### config.mk
export PLATFORM = asap7
export DESIGN_NAME = descriptor_memory_arbiter
export DESIGN_NICKNAME = d
export VERILOG_FILES = /design/src/rtl/desc_mem_pkg.sv /design/src/rtl/descriptor_memory_arbiter.sv
export SDC_FILE = /design/constraint.sdc
export NUM_CORES = 1
export LEC_CHECK = 0
export ABC_AREA = 1
export BUFFER_PORTS_ARGS = -buffer_cell BUFx2_ASAP7_75t_R
export CAP_MARGIN = 20
export CORE_AREA = 0.5 0.5 8.8 9
export CORNER = WC
export DETAILED_ROUTE_END_ITERATION = 12
export DIE_AREA = 0 0 9.3 9.5
export PLACE_DENSITY = 0.87
export SLEW_MARGIN = 20
export SYNTH_ARGS = -nofsm -noshare
export SYNTH_HDL_FRONTEND = slang
export SYNTH_SLANG_ARGS = --single-unit
### constraint.sdc
# times in ps, capacitances in fF
create_clock -name clk -period 700 [get_ports clk]
set_input_delay 0 -clock clk [delete_from_list [all_inputs] [get_ports clk]]
set_output_delay 0 -clock clk [all_outputs]
set_load 1 [all_outputs]
### src/rtl/desc_mem_pkg.sv
// rtl/desc_mem_pkg.sv - shared types and widths for the descriptor RAM arbiter
package desc_mem_pkg;

  localparam int DESC_ADDR_W = 11;
  localparam int DESC_DATA_W = 32;
  localparam int DESC_BE_W   = 4;

  typedef enum logic {
    LK_IDLE,
    LK_LOCKED
  } lock_state_t;

  typedef logic master_id_t;

endpackage

### src/rtl/descriptor_memory_arbiter.sv
// rtl/descriptor_memory_arbiter.sv - round-robin two-master arbiter with RMW lock for one descriptor RAM port
module descriptor_memory_arbiter
  import desc_mem_pkg::*;
#(
  parameter int ADDR_W       = DESC_ADDR_W,
  parameter int DATA_W       = DESC_DATA_W,
  parameter int BE_W         = DESC_BE_W,
  parameter int LOCK_TIMEOUT = 64
) (
  input  logic              clk,
  input  logic              reset,
  input  logic [ADDR_W-1:0] m0_address,
  input  logic [BE_W-1:0]   m0_byteenable,
  input  logic              m0_read,
  input  logic              m0_write,
  input  logic [DATA_W-1:0] m0_writedata,
  input  logic              m0_lock,
  output logic              m0_waitrequest,
  output logic [DATA_W-1:0] m0_readdata,
  output logic              m0_readdatavalid,
  input  logic [ADDR_W-1:0] m1_address,
  input  logic [BE_W-1:0]   m1_byteenable,
  input  logic              m1_read,
  input  logic              m1_write,
  input  logic [DATA_W-1:0] m1_writedata,
  input  logic              m1_lock,
  output logic              m1_waitrequest,
  output logic [DATA_W-1:0] m1_readdata,
  output logic              m1_readdatavalid,
  output logic [ADDR_W-1:0] mem_address,
  output logic [BE_W-1:0]   mem_byteenable,
  output logic              mem_chipselect,
  output logic              mem_write,
  output logic [DATA_W-1:0] mem_writedata,
  output logic              mem_clken,
  input  logic [DATA_W-1:0] mem_readdata,
  output logic              lock_timeout_err
);

  localparam int             CNT_W    = $clog2(LOCK_TIMEOUT + 1);
  localparam logic [CNT_W-1:0] CNT_LAST = CNT_W'(LOCK_TIMEOUT - 1);
  localparam logic [CNT_W-1:0] CNT_MAX  = {CNT_W{1'b1}};

  lock_state_t      lock_state_q, lock_state_d;
  master_id_t       owner_q, owner_d;
  master_id_t       rr_last_q, rr_last_d;
  master_id_t       rd_id_q, rd_id_d;
  logic             rd_pend_q, rd_pend_d;
  logic [CNT_W-1:0] idle_cnt_q, idle_cnt_d;

  logic       req0, req1;
  logic       gnt0, gnt1;
  logic       accept;
  master_id_t gnt_id;
  logic       sel_write, sel_lock;
  logic       owner_req;
  logic       timeout;

  assign req0 = m0_read | m0_write;
  assign req1 = m1_read | m1_write;

  // rr_last_q names the most recent winner, so the other master wins a tie
  always_comb begin
    gnt0 = 1'b0;
    gnt1 = 1'b0;
    if (!reset) begin
      if (lock_state_q == LK_LOCKED) begin
        gnt0 = req0 & (owner_q == 1'b0);
        gnt1 = req1 & (owner_q == 1'b1);
      end else if (req0 && req1) begin
        gnt0 = rr_last_q;
        gnt1 = ~rr_last_q;
      end else begin
        gnt0 = req0;
        gnt1 = req1;
      end
    end
  end

  assign accept    = gnt0 | gnt1;
  assign gnt_id    = gnt1;
  assign sel_write = gnt1 ? m1_write : m0_write;
  assign sel_lock  = gnt1 ? m1_lock  : m0_lock;

  assign mem_address    = gnt1 ? m1_address    : m0_address;
  assign mem_byteenable = gnt1 ? m1_byteenable : m0_byteenable;
  assign mem_writedata  = gnt1 ? m1_writedata  : m0_writedata;
  assign mem_chipselect = accept;
  assign mem_write      = accept & sel_write;
  assign mem_clken      = 1'b1;

  assign m0_waitrequest = ~gnt0;
  assign m1_waitrequest = ~gnt1;

  // Read data bus is shared; only the valid strobe is steered by rd_id
  assign m0_readdata      = mem_readdata;
  assign m1_readdata      = mem_readdata;
  assign m0_readdatavalid = ~reset & rd_pend_q & (rd_id_q == 1'b0);
  assign m1_readdatavalid = ~reset & rd_pend_q & (rd_id_q == 1'b1);

  assign owner_req = owner_q ? req1 : req0;
  assign timeout   = ~reset & (lock_state_q == LK_LOCKED) & ~owner_req &
                     (idle_cnt_q == CNT_LAST);
  assign lock_timeout_err = timeout;

  always_comb begin
    lock_state_d = lock_state_q;
    owner_d      = owner_q;
    rr_last_d    = rr_last_q;
    idle_cnt_d   = idle_cnt_q;
    rd_pend_d    = accept & ~sel_write;
    rd_id_d      = accept ? gnt_id : rd_id_q;

    if (accept) begin
      rr_last_d = gnt_id;
    end

    case (lock_state_q)
      LK_IDLE: begin
        idle_cnt_d = '0;
        if (accept && sel_lock) begin
          lock_state_d = LK_LOCKED;
          owner_d      = gnt_id;
        end
      end
      LK_LOCKED: begin
        if (owner_req) begin
          idle_cnt_d = '0;
          if (accept && !sel_lock) begin
            lock_state_d = LK_IDLE;
          end
        end else if (timeout) begin
          // Forced release hands priority away from the stalled owner
          lock_state_d = LK_IDLE;
          idle_cnt_d   = '0;
          rr_last_d    = owner_q;
        end else if (idle_cnt_q != CNT_MAX) begin
          idle_cnt_d = idle_cnt_q + CNT_W'(1);
        end
      end
      default: begin
        lock_state_d = LK_IDLE;
        idle_cnt_d   = '0;
      end
    endcase
  end

  always_ff @(posedge clk) begin
    if (reset) begin
      lock_state_q <= LK_IDLE;
      owner_q      <= 1'b0;
      rr_last_q    <= 1'b1;
      rd_id_q      <= 1'b0;
      rd_pend_q    <= 1'b0;
      idle_cnt_q   <= '0;
    end else begin
      lock_state_q <= lock_state_d;
      owner_q      <= owner_d;
      rr_last_q    <= rr_last_d;
      rd_id_q      <= rd_id_d;
      rd_pend_q    <= rd_pend_d;
      idle_cnt_q   <= idle_cnt_d;
    end
  end

endmodule

* After elaboration in Yosys (flattened, before gate mapping)
Cells that the tools add are included.
** Storage, ports and cells
- Register bits :: 12
- Bits of input ports :: 134
- Output and inout bits :: 119
** Cells by class
- Add/sub/neg operators :: 1
- Eq/ne operators :: 3
- Multiplexer cells :: 25
- Bitwise logic cells :: 22
- Reduce and logical (&&, ||, !) cells :: 5
** Operators with widths (count)
- $mux 32 :: 1
- $mux 7 :: 3
- $mux 1 :: 17
- $pmux 7 s2 :: 1
- $mux 11 :: 1
- $and 1x1->1 :: 10
- $not 1->1 :: 9
- $add 7x1->7 const B :: 1
- $eq 7x6->1 const B :: 1
- $ne 7x7->1 const B :: 1
- $mux 4 :: 1
- $ne 4x2->1 const B :: 1
- $logic_and 1x1->1 :: 3
- $or 1x1->1 :: 3
- $pmux 1 s2 :: 1
- $reduce_and 2->1 :: 1
- $logic_not 1->1 :: 1

* Longest topological paths before layout
Gate-level depths: netlist (run 1).
- Word-level depth :: 11
- Gate-level depth with buffers :: 8

* Least setup slack after synthesis (run 1)
No wires, ideal clock.
- Path kind :: reg2reg
- Start :: register owner_q
- End :: register owner_q
- Library setup time :: 30.0 ps
- Arrival time :: 326.3 ps
- Data required time :: 670.0 ps
- Path slack :: 343.7 ps
- Cell stages (with the launch flop) :: 8
- Path buffers :: 1
- Period minus slack after synthesis :: 356.3 ps
- Cell sequence :: DFFHQNx1 -> INVx2 -> OAI22x1 -> NOR2x2 -> INVx3 -> BUFx4f -> OR3x1 -> AOI21x1
** Between the ends
- Word-level cells in the longest chain between the ends :: 7
** RTL lines
- from (decl) :: line descriptor_memory_arbiter.sv:45 : master_id_t owner_q, owner_d;
- from (signal assigned) :: line descriptor_memory_arbiter.sv:158 : owner_q <= owner_d;
- $not 1->1 :: line descriptor_memory_arbiter.sv:68 : gnt0 = req0 & (owner_q == 1'b0);
- $and 1x1->1 :: line descriptor_memory_arbiter.sv:68
- $mux 1 :: line descriptor_memory_arbiter.sv:67 : if (lock_state_q == LK_LOCKED) begin
- $mux 1 :: line descriptor_memory_arbiter.sv:66 : if (!reset) begin
- $or 1x1->1 :: line descriptor_memory_arbiter.sv:80 : assign accept = gnt0 | gnt1;
- $logic_and 1x1->1 :: line descriptor_memory_arbiter.sv:121 : if (accept && sel_lock) begin
- $reduce_and 2->1 (no source line)
Several ways; a longest one is shown, not always the timed one.
A chain may end at the register's enable or synchronous reset.

* Worst setup path in the final report (run 1)
- Start :: register lock_state_q
- End :: output port mem_write
** Between the ends
- Word-level cells in the longest chain between the ends :: 4
** RTL lines
- from (decl) :: line descriptor_memory_arbiter.sv:44 : lock_state_t lock_state_q, lock_state_d;
- from (signal assigned) :: line descriptor_memory_arbiter.sv:157 : lock_state_q <= lock_state_d;
- $mux 1 :: line descriptor_memory_arbiter.sv:67
- $mux 1 :: line descriptor_memory_arbiter.sv:66
- $or 1x1->1 or $mux 1 (tied branches) :: line descriptor_memory_arbiter.sv:80, descriptor_memory_arbiter.sv:82
- $and 1x1->1 * :: line descriptor_memory_arbiter.sv:89 : assign mem_write = accept & sel_write;
- to (decl) :: line descriptor_memory_arbiter.sv:33 : output logic mem_write,
Every way passes the cells marked *; elsewhere a longest branch is shown, timed or not.

==> results of run 1 <==
## registers in the layout (all words and copies together), names as in the netlist
register	cells
idle_cnt_q	7
lock_state_q	1
owner_q	1
rd_id_q	1
rd_pend_q	1
rr_last_q	1
## how the worst max path moves through the flow
stage	start	endpoint	cells past startpoint
CTS	lock_state_q	mem_write	7
global placement	lock_state_q	lock_state_q	6
finish	lock_state_q	mem_write	7
floorplan	owner_q	owner_q	7
global route	lock_state_q	mem_write	7
detailed placement	lock_state_q	lock_state_q	6
## metrics by stage
step | utilization [%] | cells | setup slack [ps] | total power, mW
2_1_floorplan | - | 264 | 344 | 0.0502
3_3_place_gp | 47.1 | 403 | 194 | 0.0621
3_5_place_dp | 47.1 | 403 | 174 | 0.0624
4_1_cts | 48.1 | 412 | 110 | 0.0734
5_1_grt | 48.1 | 412 | 83.1 | 0.0759
6_report | 48.1 | 412 | 112 | 0.0729
## cells by family (layout without fill, tap and decap cells)
family          count (synthesis)  after routing  share of synthesized area (%)
flops                          12             12                           13.9
simple gates                   77             77                           27.9
xor+xnor                        1              1                          0.638
other cells                     1              1                          0.174
buf+inv                        95            181                           26.8
compound gates                 78             78                           30.5
## layout make-up
cell class / count / area (µm²) / area share (%)
well taps: 62 / 1.81 / 5.47
inverters: 16 / 0.758 / 2.30
repair buffers: 161 / 11.7 / 35.5
flip-flops and latches: 12 / 3.50 / 10.6
clock buffers: 4 / 0.335 / 1.02
tie cells: 1 / 0.0437 / 0.132
multi-input cells: 156 / 14.8 / 44.9
## cell usage in the layout (no fill, tap or decap), types with 2 or more instances in the layout
cell        n
DFFHQNx1   12
NAND2x1     7
INVx1      13
AO21x1     51
AOI21x1     6
NOR2x1      9
OAI21x1    15
BUFx2     164
INVx2       2
OR2x2       2
OR3x1       2
NAND3x1     2
OA211x2     2
AND2x2     52
OA21x2      2
## repair_timing
| action | in CTS | in global routing |
|---|---|---|
| setup buffers | 0 | 0 |
| hold buffers | 5 | 0 |
| endpoints found under the hold margin | 5 | 0 |
## routing by layer
metal  vias up  share of wire, %  global-route usage (%)  wire [µm]
M7           -                 0                       0          0
M5          38                12                    4.55         76
M2        1057                31                    15.5        197
M3         207                41                    16.0        258
M1         954                 -                       -          -
M6           0               1.7                    1.47         11
M4         170                14                    4.65         92
## power by group through the flow
stage | clock network (mW) | logic [mW] | registers, mW
after floorplan | 0 | 0.0318 | 0.0184
after global placement | 0 | 0.0433 | 0.0188
after detailed placement | 0 | 0.0436 | 0.0188
after CTS | 0.0109 | 0.0443 | 0.0182
after global routing | 0.0115 | 0.0462 | 0.0182
final | 0.0109 | 0.0439 | 0.0182
==> metrics.csv, run 1 <==
metric,value,unit
Leak Pwr,422,nW
final WL,637,µm
TritonCTS clock tree,done,
worst path bufs/invs,2,
FF-to-FF setup slack,146,ps
outcome,completed,
Initial Util,36.6,%
Fill cells,379,
slew margin rel.,39.9,%
Worst Path Required,700,ps
warnings from Yosys,1,
Clk pwr share,14.9,%
"Seq/Total Area, Yosys",13.9,%
Iteration-0 DRC Markers,25,
IO Port Bufs,155,
Tmin final,588,ps
clock transition at the registers of the reported paths,37,ps
"Avg Cell Area, Syn",0.0952,µm²
"Top FF cell, synth",DFFHQNx1,
final hold vios,0,
hold path startpoint,mem_readdata[19],
NetSw,0.0249,mW
count of final max-slew check failures,0,
pwr dens,2210,nW/µm²
WHS Endpoint,m0_readdata[19],
register share of total power,24.9,%
synthesized netlist net count,398,
first-pass iteration count of the detailed router,4,
Hold Path Class,in2out,
Tightest Pin Transition,192,ps
Final setup viols,0,
Die Y,9.50,µm
clk_skew,5.13,ps
Final Instance Area,33.0,µm²
Die W,9.30,µm
root buffer cell,BUFx2,
register bit total from synthesis,12,
RSZ-0062 raised after global routing,no,
"area leader, netlist",BUFx2,
Max clock buf depth,2,
Crit Path Max Fanout,53,
Die ar.,88.4,µm²
Synth area leaders,"BUFx2, AND2x2, AO21x1, DFFHQNx1, OAI21x1",
vias per cell,5.89,
GPL Wtd Cong,0.522,
CTS HTree Levels,1,
Post-synth top cells,"BUFx2, AND2x2, AO21x1, OAI21x1, INVx1",
share of cells above drive strength 1,65.1,%
global-route wire length before repair,988,µm
total gr overflow,0,
Synth Instances,264,
ANT cells,0,
routed len/inst,1.55,µm
GRT Util Overall,8.45,%
maxcap violations,0,
CP endpoint kind,output port,
Hold Crit Depth,0,
top cell type's share of synthesized area,21.5,%
asr flop ratio synth,0,%
Combinational Power Share,60.1,%
clk sinks,12,
drt drc,0,
Reg2Reg Depth,7,
Critical R2R Capture,lock_state_q,
cell breakdown of the critical path,NAND2x1 -> OAI21x1 -> NOR2x2 -> INVx3 -> AO21x1 -> AND2x2 -> BUFx2,
Critical Path Max Stage Delay,121,ps
Final Cycle Share,84.0,%
Final HPWL DP,539,µm
row count,31,
most common cell in the synthesized netlist,BUFx2,
Synth cell types,26,
Crit Path Class,reg2out,
FF-to-FF Start,lock_state_q,
vias in the first global route,2435,
Fmax achieved,1700,MHz
I/O Pins,253,
CTS Buf Count,3,
Via Count,2426,
Layout Nets,485,
arrival time at the worst endpoint,588,ps
hold slack,0.0305,ps
worst vdd rail ir drop,0.000435,V
Int Power,0.0476,mW
crit start category,flop,
"Area growth, synth to finish",31.5,%
Core Region,68.7,µm²
Worst-Skew Late Latency,62,ps
setup TNS,0,ps
cell family with most CP delay,simple AND/OR/NAND/NOR gates,
largest net degree at the start of global routing,54,
Mapped Area,25.1,µm²
Switching Share,34.2,%
Crit-path slowest cell,DFFHQNx1,
CTS resizes,0,
DP Area,32.3,µm²
antenna violation net count after detailed routing,0,
Note: power is estimated with default switching activity, not from simulation.
==> run 2, diff against run 1 <==
--- a/config.mk
+++ b/config.mk
@@ -8,11 +8,11 @@
 export ABC_AREA = 1
 export BUFFER_PORTS_ARGS = -buffer_cell BUFx2_ASAP7_75t_R
 export CAP_MARGIN = 20
-export CORE_AREA = 0.5 0.5 8.8 9
+export CORE_AREA = 0.5 0.5 9.7 9.9
 export CORNER = WC
 export DETAILED_ROUTE_END_ITERATION = 12
-export DIE_AREA = 0 0 9.3 9.5
-export PLACE_DENSITY = 0.87
+export DIE_AREA = 0 0 10.2 10.4
+export PLACE_DENSITY = 0.76
 export SLEW_MARGIN = 20
 export SYNTH_ARGS = -nofsm -noshare
 export SYNTH_HDL_FRONTEND = slang
==> constraint.sdc (replaced) <==
# times in ps, capacitances in fF
create_clock -name clk -period 489 [get_ports clk]
set_input_delay 0 -clock clk [delete_from_list [all_inputs] [get_ports clk]]
set_output_delay 0 -clock clk [all_outputs]
set_load 1 [all_outputs]
==> run 2 against run 1 <==
Flip-flop and latch count did not move. Critical path depth rose by 2. Final cell count rose by 2.9%. Die area rose by 20%. Combinational power rose by 47%. Design area rose by 2.4%. Critical endpoint unchanged.
==> metrics.csv, run 2 (synthesized netlist as in run 1, its figures left out) <==
metric,value,unit,change
row count,34,,+9.7%
I/O Pins,253,,unchanged
Initial Util,30.0,%,-6.6 points
number of flip-flops under the largest register name,7,,unchanged
worst path bufs/invs,3,,+1
share of cells above drive strength 1,65.7,%,+0.59 points
Core Region,83.8,µm²,+22%
root buffer cell,BUFx2,,
clock transition at the registers of the reported paths,36,ps,about the same
IO Port Bufs,155,,unchanged
GPL Wtd Cong,0.542,,+4.0%
Multi-input gate area,14.8,µm²,unchanged
maxcap violations,0,,unchanged
Finished Layout Cells,424,,+2.9%
clk_skew,4.15,ps,-0.981 ps
Final Instance Area,33.8,µm²,+2.4%
Tightest Pin Transition,83.4,ps,-109 ps
FF-to-FF Start,rr_last_q,,
dpl cells,412,,+2.2%
Final HPWL DP,578,µm,+7.2%
Tmin final,465,ps,
cell family with most CP delay,simple AND/OR/NAND/NOR gates,,
clk sinks,12,,unchanged
Die Y,10.4,µm,+9.5%
Power Total,0.106,mW,+45%
GRT Util Overall,7.21,%,-1.2 points
final hold vios,0,,unchanged
Leak Pwr,437,nW,+3.6%
final WL,666,µm,+4.6%
ANT cells,0,,unchanged
DP Area,32.8,µm²,+1.4%
worst vdd rail ir drop,0.000717,V,+65%
Fmax achieved,2150,MHz,
pwr dens,3120,nW/µm²,+41%
Critical Path Max Stage Delay,98,ps,-23 ps
crit start category,flop,,
routed len/inst,1.57,µm,+1.6%
most frequent cells in the layout,"BUFx2, AND2x2, AO21x1, OAI21x1, INVx1",,
hold path startpoint,mem_readdata[22],,
"Area growth, synth to finish",34.6,%,
Reg with most FFs,idle_cnt_q,,
Fill cells,441,,+16%
Worst Path Required,489,ps,-211 ps
arrival time at the worst endpoint,465,ps,-123 ps
Layout Nets,491,,+1.2%
CP endpoint kind,output port,,
Max clock buf depth,2,,unchanged
Storage cell area,3.50,µm²,unchanged
TritonCTS clock tree,done,,
total gr overflow,0,,unchanged
Crit Path Class,reg2out,,
Crit-path slowest cell,DFFHQNx1,,
RSZ-0062 raised after global routing,no,,
crit path launch,rr_last_q,,
end-of-flow core utilization,40.4,%,-7.7 points
setup TNS,0,ps,unchanged
cell breakdown of the critical path,INVx1 -> NAND2x1 -> OAI21x1 -> NOR2x2 -> BUFx6f -> AND2x2 -> AO21x1 -> AND2x2 -> BUFx2,,
vias per cell,5.85,,-0.67%
Hold Path Class,in2out,,
Die ar.,106,µm²,+20%
vias in the first global route,2467,,+1.3%
Final setup viols,0,,unchanged
CTS Buf Count,3,,unchanged
global-route wire length before repair,1010,µm,+1.9%
drt drc,0,,unchanged
CTS HTree Levels,1,,unchanged
cell mode on critical path,AND2x2,,
"most common cell after layout, fill and taps aside",BUFx2,,
Via Count,2480,,+2.2%
largest net degree at the start of global routing,31,,-43%
Final Cycle Share,95.1,%,
count of final max-slew check failures,0,,unchanged
first-pass iteration count of the detailed router,2,,-2
Iteration-0 DRC Markers,43,,+72%
antenna violation net count after detailed routing,0,,unchanged
Crit Path Max Fanout,30,,-43%
outcome,completed,,
slew margin rel.,73.9,%,+34 points
Worst-Skew Late Latency,60,ps,about the same
Die W,10.2,µm,+9.7%
==> run 2: cell types whose count changed in the layout (fill, tap and decap cells not counted), sizes merged <==
cell	before	now
BUF	165	171
==> run 2: metal layers <==
metal	wire length (µm)	vias up	share of wire (%)	global-route usage (%)
M4	96	187	14	2.40
M7	0	-	0	0
M1	-	966	-	-
M6	9	2	1.4	1.37
M3	274	190	41	13.3
M5	100	32	15	6.03
M2	185	1103	28	13.2
==> run 2: timing repair <==
item	in CTS	in global routing
setup buffers	0	3
cloned	0	0
pin swaps	0	1
hold buffers	5	0
gates resized for setup	2	4
endpoints found under the hold margin	5	0
setup endpoints to repair	9	35
==> run 2: path summary, 6_finish.rpt <==
| path | end | slack (ps) | depth (start not counted) |
|---|---|---|---|
| setup / recovery | mem_write | 24 | 9 |
| setup reg to reg | owner_q | 104 | 9 |
| hold / removal | m0_readdata[22] | 0.03 | 0 |
| hold reg to reg | idle_cnt_q[1] | 82 | 1 |
==> run 2: final cells by class <==
type / count / share of cell area, %
well taps: 68 / 5.86
tie cells: 1 / 0.129
repair buffers: 167 / 36.5
clock buffers: 4 / 0.992
inverters: 16 / 2.29
multi-input cells: 156 / 43.9
flip-flops and latches: 12 / 10.3
==> run 2: worst register-to-register path, delay by kind of cell, from the launching register on <==
family                 cells  stage delay, ps
AND/OR/NAND/NOR            2              54
flip-flops                 1              98
buffers and inverters      3             101
AO/OA/AOI/OAI              4             116
==> run 2: through the flow <==
stage	hold WS, ps	setup WS (ps)
6_report	0.0305	23.9
3_3_place_gp	0.0300	46.6
2_1_floorplan	19.2	133
5_1_grt	0.0349	0.0800
3_5_place_dp	0.0300	41.3
4_1_cts	0.0300	0.165
==> run 2: report_power, final <==
group          internal (mW)  total, mW  switching (mW)
sequential            0.0247     0.0257        0.000893
clock                0.00779     0.0156         0.00775
combinational         0.0368     0.0644          0.0272
==> run 3, diff against run 2 <==
--- a/config.mk
+++ b/config.mk
@@ -12,7 +12,7 @@
 export CORNER = WC
 export DETAILED_ROUTE_END_ITERATION = 12
 export DIE_AREA = 0 0 10.2 10.4
-export PLACE_DENSITY = 0.76
+export PLACE_DENSITY = 0.73
 export SLEW_MARGIN = 20
 export SYNTH_ARGS = -nofsm -noshare
 export SYNTH_HDL_FRONTEND = slang
==> run 3 against run 2 <==
Hold slack about the same. Clock-buffer cell count unchanged. Via count increased by 1.6%. Flip-flop and latch count unchanged. Largest power group unchanged.
==> metrics.csv, run 3 (synthesized netlist as in run 1, its figures left out) <==
metric,value,unit,change
Tmin final,471,ps,+6.25 ps
root buffer cell,BUFx2,,
count of final max-slew check failures,0,,unchanged
Power Total,0.107,mW,+1.4%
row count,34,,unchanged
"most common cell after layout, fill and taps aside",BUFx2,,
Layout Nets,493,,+0.41%
Fill cells,461,,+4.5%
number of flip-flops under the largest register name,7,,unchanged
I/O Pins,253,,unchanged
final hold vios,0,,unchanged
arrival time at the worst endpoint,471,ps,+6 ps
Die W,10.2,µm,unchanged
pwr dens,3160,nW/µm²,+0.99%
worst path bufs/invs,3,,unchanged
Switching Share,34.4,%,+0.44 points
vias in the first global route,2529,,+2.5%
most frequent cells in the layout,"BUFx2, AND2x2, AO21x1, OAI21x1, INVx1",,
outcome,completed,,
FF-to-FF setup slack,83,ps,-22 ps
Final HPWL DP,569,µm,-1.4%
Multi-input gate area,14.8,µm²,unchanged
routed len/inst,1.59,µm,+1.2%
Hold Path Class,in2out,,
GRT Util Overall,7.50,%,+0.30 points
largest net degree at the start of global routing,34,,+9.7%
vias per cell,5.91,,+1.1%
Worst-Skew Late Latency,63,ps,+3 ps
Initial Util,30.0,%,unchanged
CTS Buf Count,3,,unchanged
CP endpoint kind,output port,,
Max clock buf depth,2,,unchanged
Crit Path Class,reg2out,,
clock transition at the registers of the reported paths,40,ps,+4 ps
RSZ-0062 raised after global routing,no,,
Core Region,83.8,µm²,unchanged
total gr overflow,0,,unchanged
Final Cycle Share,96.4,%,+1.3 points
Worst Path Required,489,ps,about the same
GPL Wtd Cong,0.526,,-3.0%
antenna violation net count after detailed routing,0,,unchanged
Final setup viols,0,,unchanged
TritonCTS clock tree,done,,
clk sinks,12,,unchanged
first-pass iteration count of the detailed router,2,,unchanged
end-of-flow core utilization,40.5,%,+0.17 points
drt drc,0,,unchanged
Crit Path Max Fanout,19,,-37%
Clk pwr share,15.1,%,+0.4 points
Via Count,2519,,+1.6%
Int Power,0.0698,mW,+0.75%
Critical Path Max Stage Delay,94,ps,-4 ps
Iteration-0 DRC Markers,31,,-28%
cell family with most CP delay,simple AND/OR/NAND/NOR gates,,
maxcap violations,0,,unchanged
Combinational Power Share,61.0,%,about the same
hold slack,0.0305,ps,+0.0000260 ps
register share of total power,23.9,%,-0.4 points
cell mode on critical path,AND2x2,,
share of cells above drive strength 1,65.9,%,+0.19 points
Crit-path slowest cell,DFFHQNx1,,
Tightest Pin Transition,89.9,ps,+6.51 ps
clk_skew,5.55,ps,+1.40 ps
Storage cell area,3.50,µm²,unchanged
Leak Pwr,438,nW,+0.20%
Die Y,10.4,µm,unchanged
NetSw,0.0369,mW,+2.7%
final WL,677,µm,+1.7%
"Area growth, synth to finish",35.2,%,
Reg with most FFs,idle_cnt_q,,
setup TNS,0,ps,unchanged
crit start category,flop,,
Die ar.,106,µm²,unchanged
IO Port Bufs,155,,unchanged
cell breakdown of the critical path,INVx1 -> NAND2x1 -> OAI21x1 -> NOR2x2 -> BUFx4f -> AND2x2 -> AO21x1 -> AND2x2 -> BUFx2,,
worst vdd rail ir drop,0.000948,V,+32%
slew margin rel.,71.9,%,-2.0 points
ANT cells,0,,unchanged
CTS HTree Levels,1,,unchanged
Fmax achieved,2120,MHz,-1.3%
global-route wire length before repair,1050,µm,+4.4%
[run 3: stage by stage]
step	setup slack, ps	std cells	area [µm²]
2_1_floorplan	133	264	25.1
3_3_place_gp	64.7	412	32.8
3_5_place_dp	57.1	412	32.8
4_1_cts	4.67	423	33.7
5_1_grt	2.16	426	34.0
6_report	17.7	426	34.0
[run 3: worst paths after layout]
check,to,cells after the start,from
worst min-delay path,m0_readdata[22],0,mem_readdata[22]
worst max register to register,lock_state_q,9,lock_state_q
worst max-delay path,mem_write,9,rr_last_q
worst min register to register,idle_cnt_q[1],1,idle_cnt_q[1]
[run 3: area by class of cell]
class                      count  area share [%]
multi-input combinational    156            43.7
sequential                    12            10.3
tap                           68            5.84
tie                            1           0.129
inverter                      16            2.28
timing repair buffer         169            36.8
clock buffer                   4           0.988
[run 3: power groups by stage]
| stage | Combinational, mW | Clock (mW) | Sequential, mW |
|---|---|---|---|
| 2_1_floorplan | 0.0453 | 0 | 0.0264 |
| 3_3_place_gp | 0.0628 | 0 | 0.0269 |
| 3_5_place_dp | 0.0631 | 0 | 0.0269 |
| 4_1_cts | 0.0648 | 0.0163 | 0.0257 |
| 5_1_grt | 0.0688 | 0.0169 | 0.0257 |
| 6_report | 0.0653 | 0.0161 | 0.0257 |
[run 3: per-layer routing]
metal	up-vias	global-route usage, %	wire [µm]
M4	175	3.82	105
M5	34	5.29	88
M1	970	-	-
M3	203	13.8	276
M6	2	1.24	9
M7	-	0	0
M2	1135	13.6	196
[run 3: repair_timing]
| item | 4_1_cts | 5_1_grt |
|---|---|---|
| pin swaps | 0 | 2 |
| resized for setup | 2 | 4 |
| endpoints found under the setup margin | 34 | 34 |
| hold buffers | 5 | 0 |
| hold endpoints to repair | 5 | 0 |
| setup buffers | 2 | 3 |
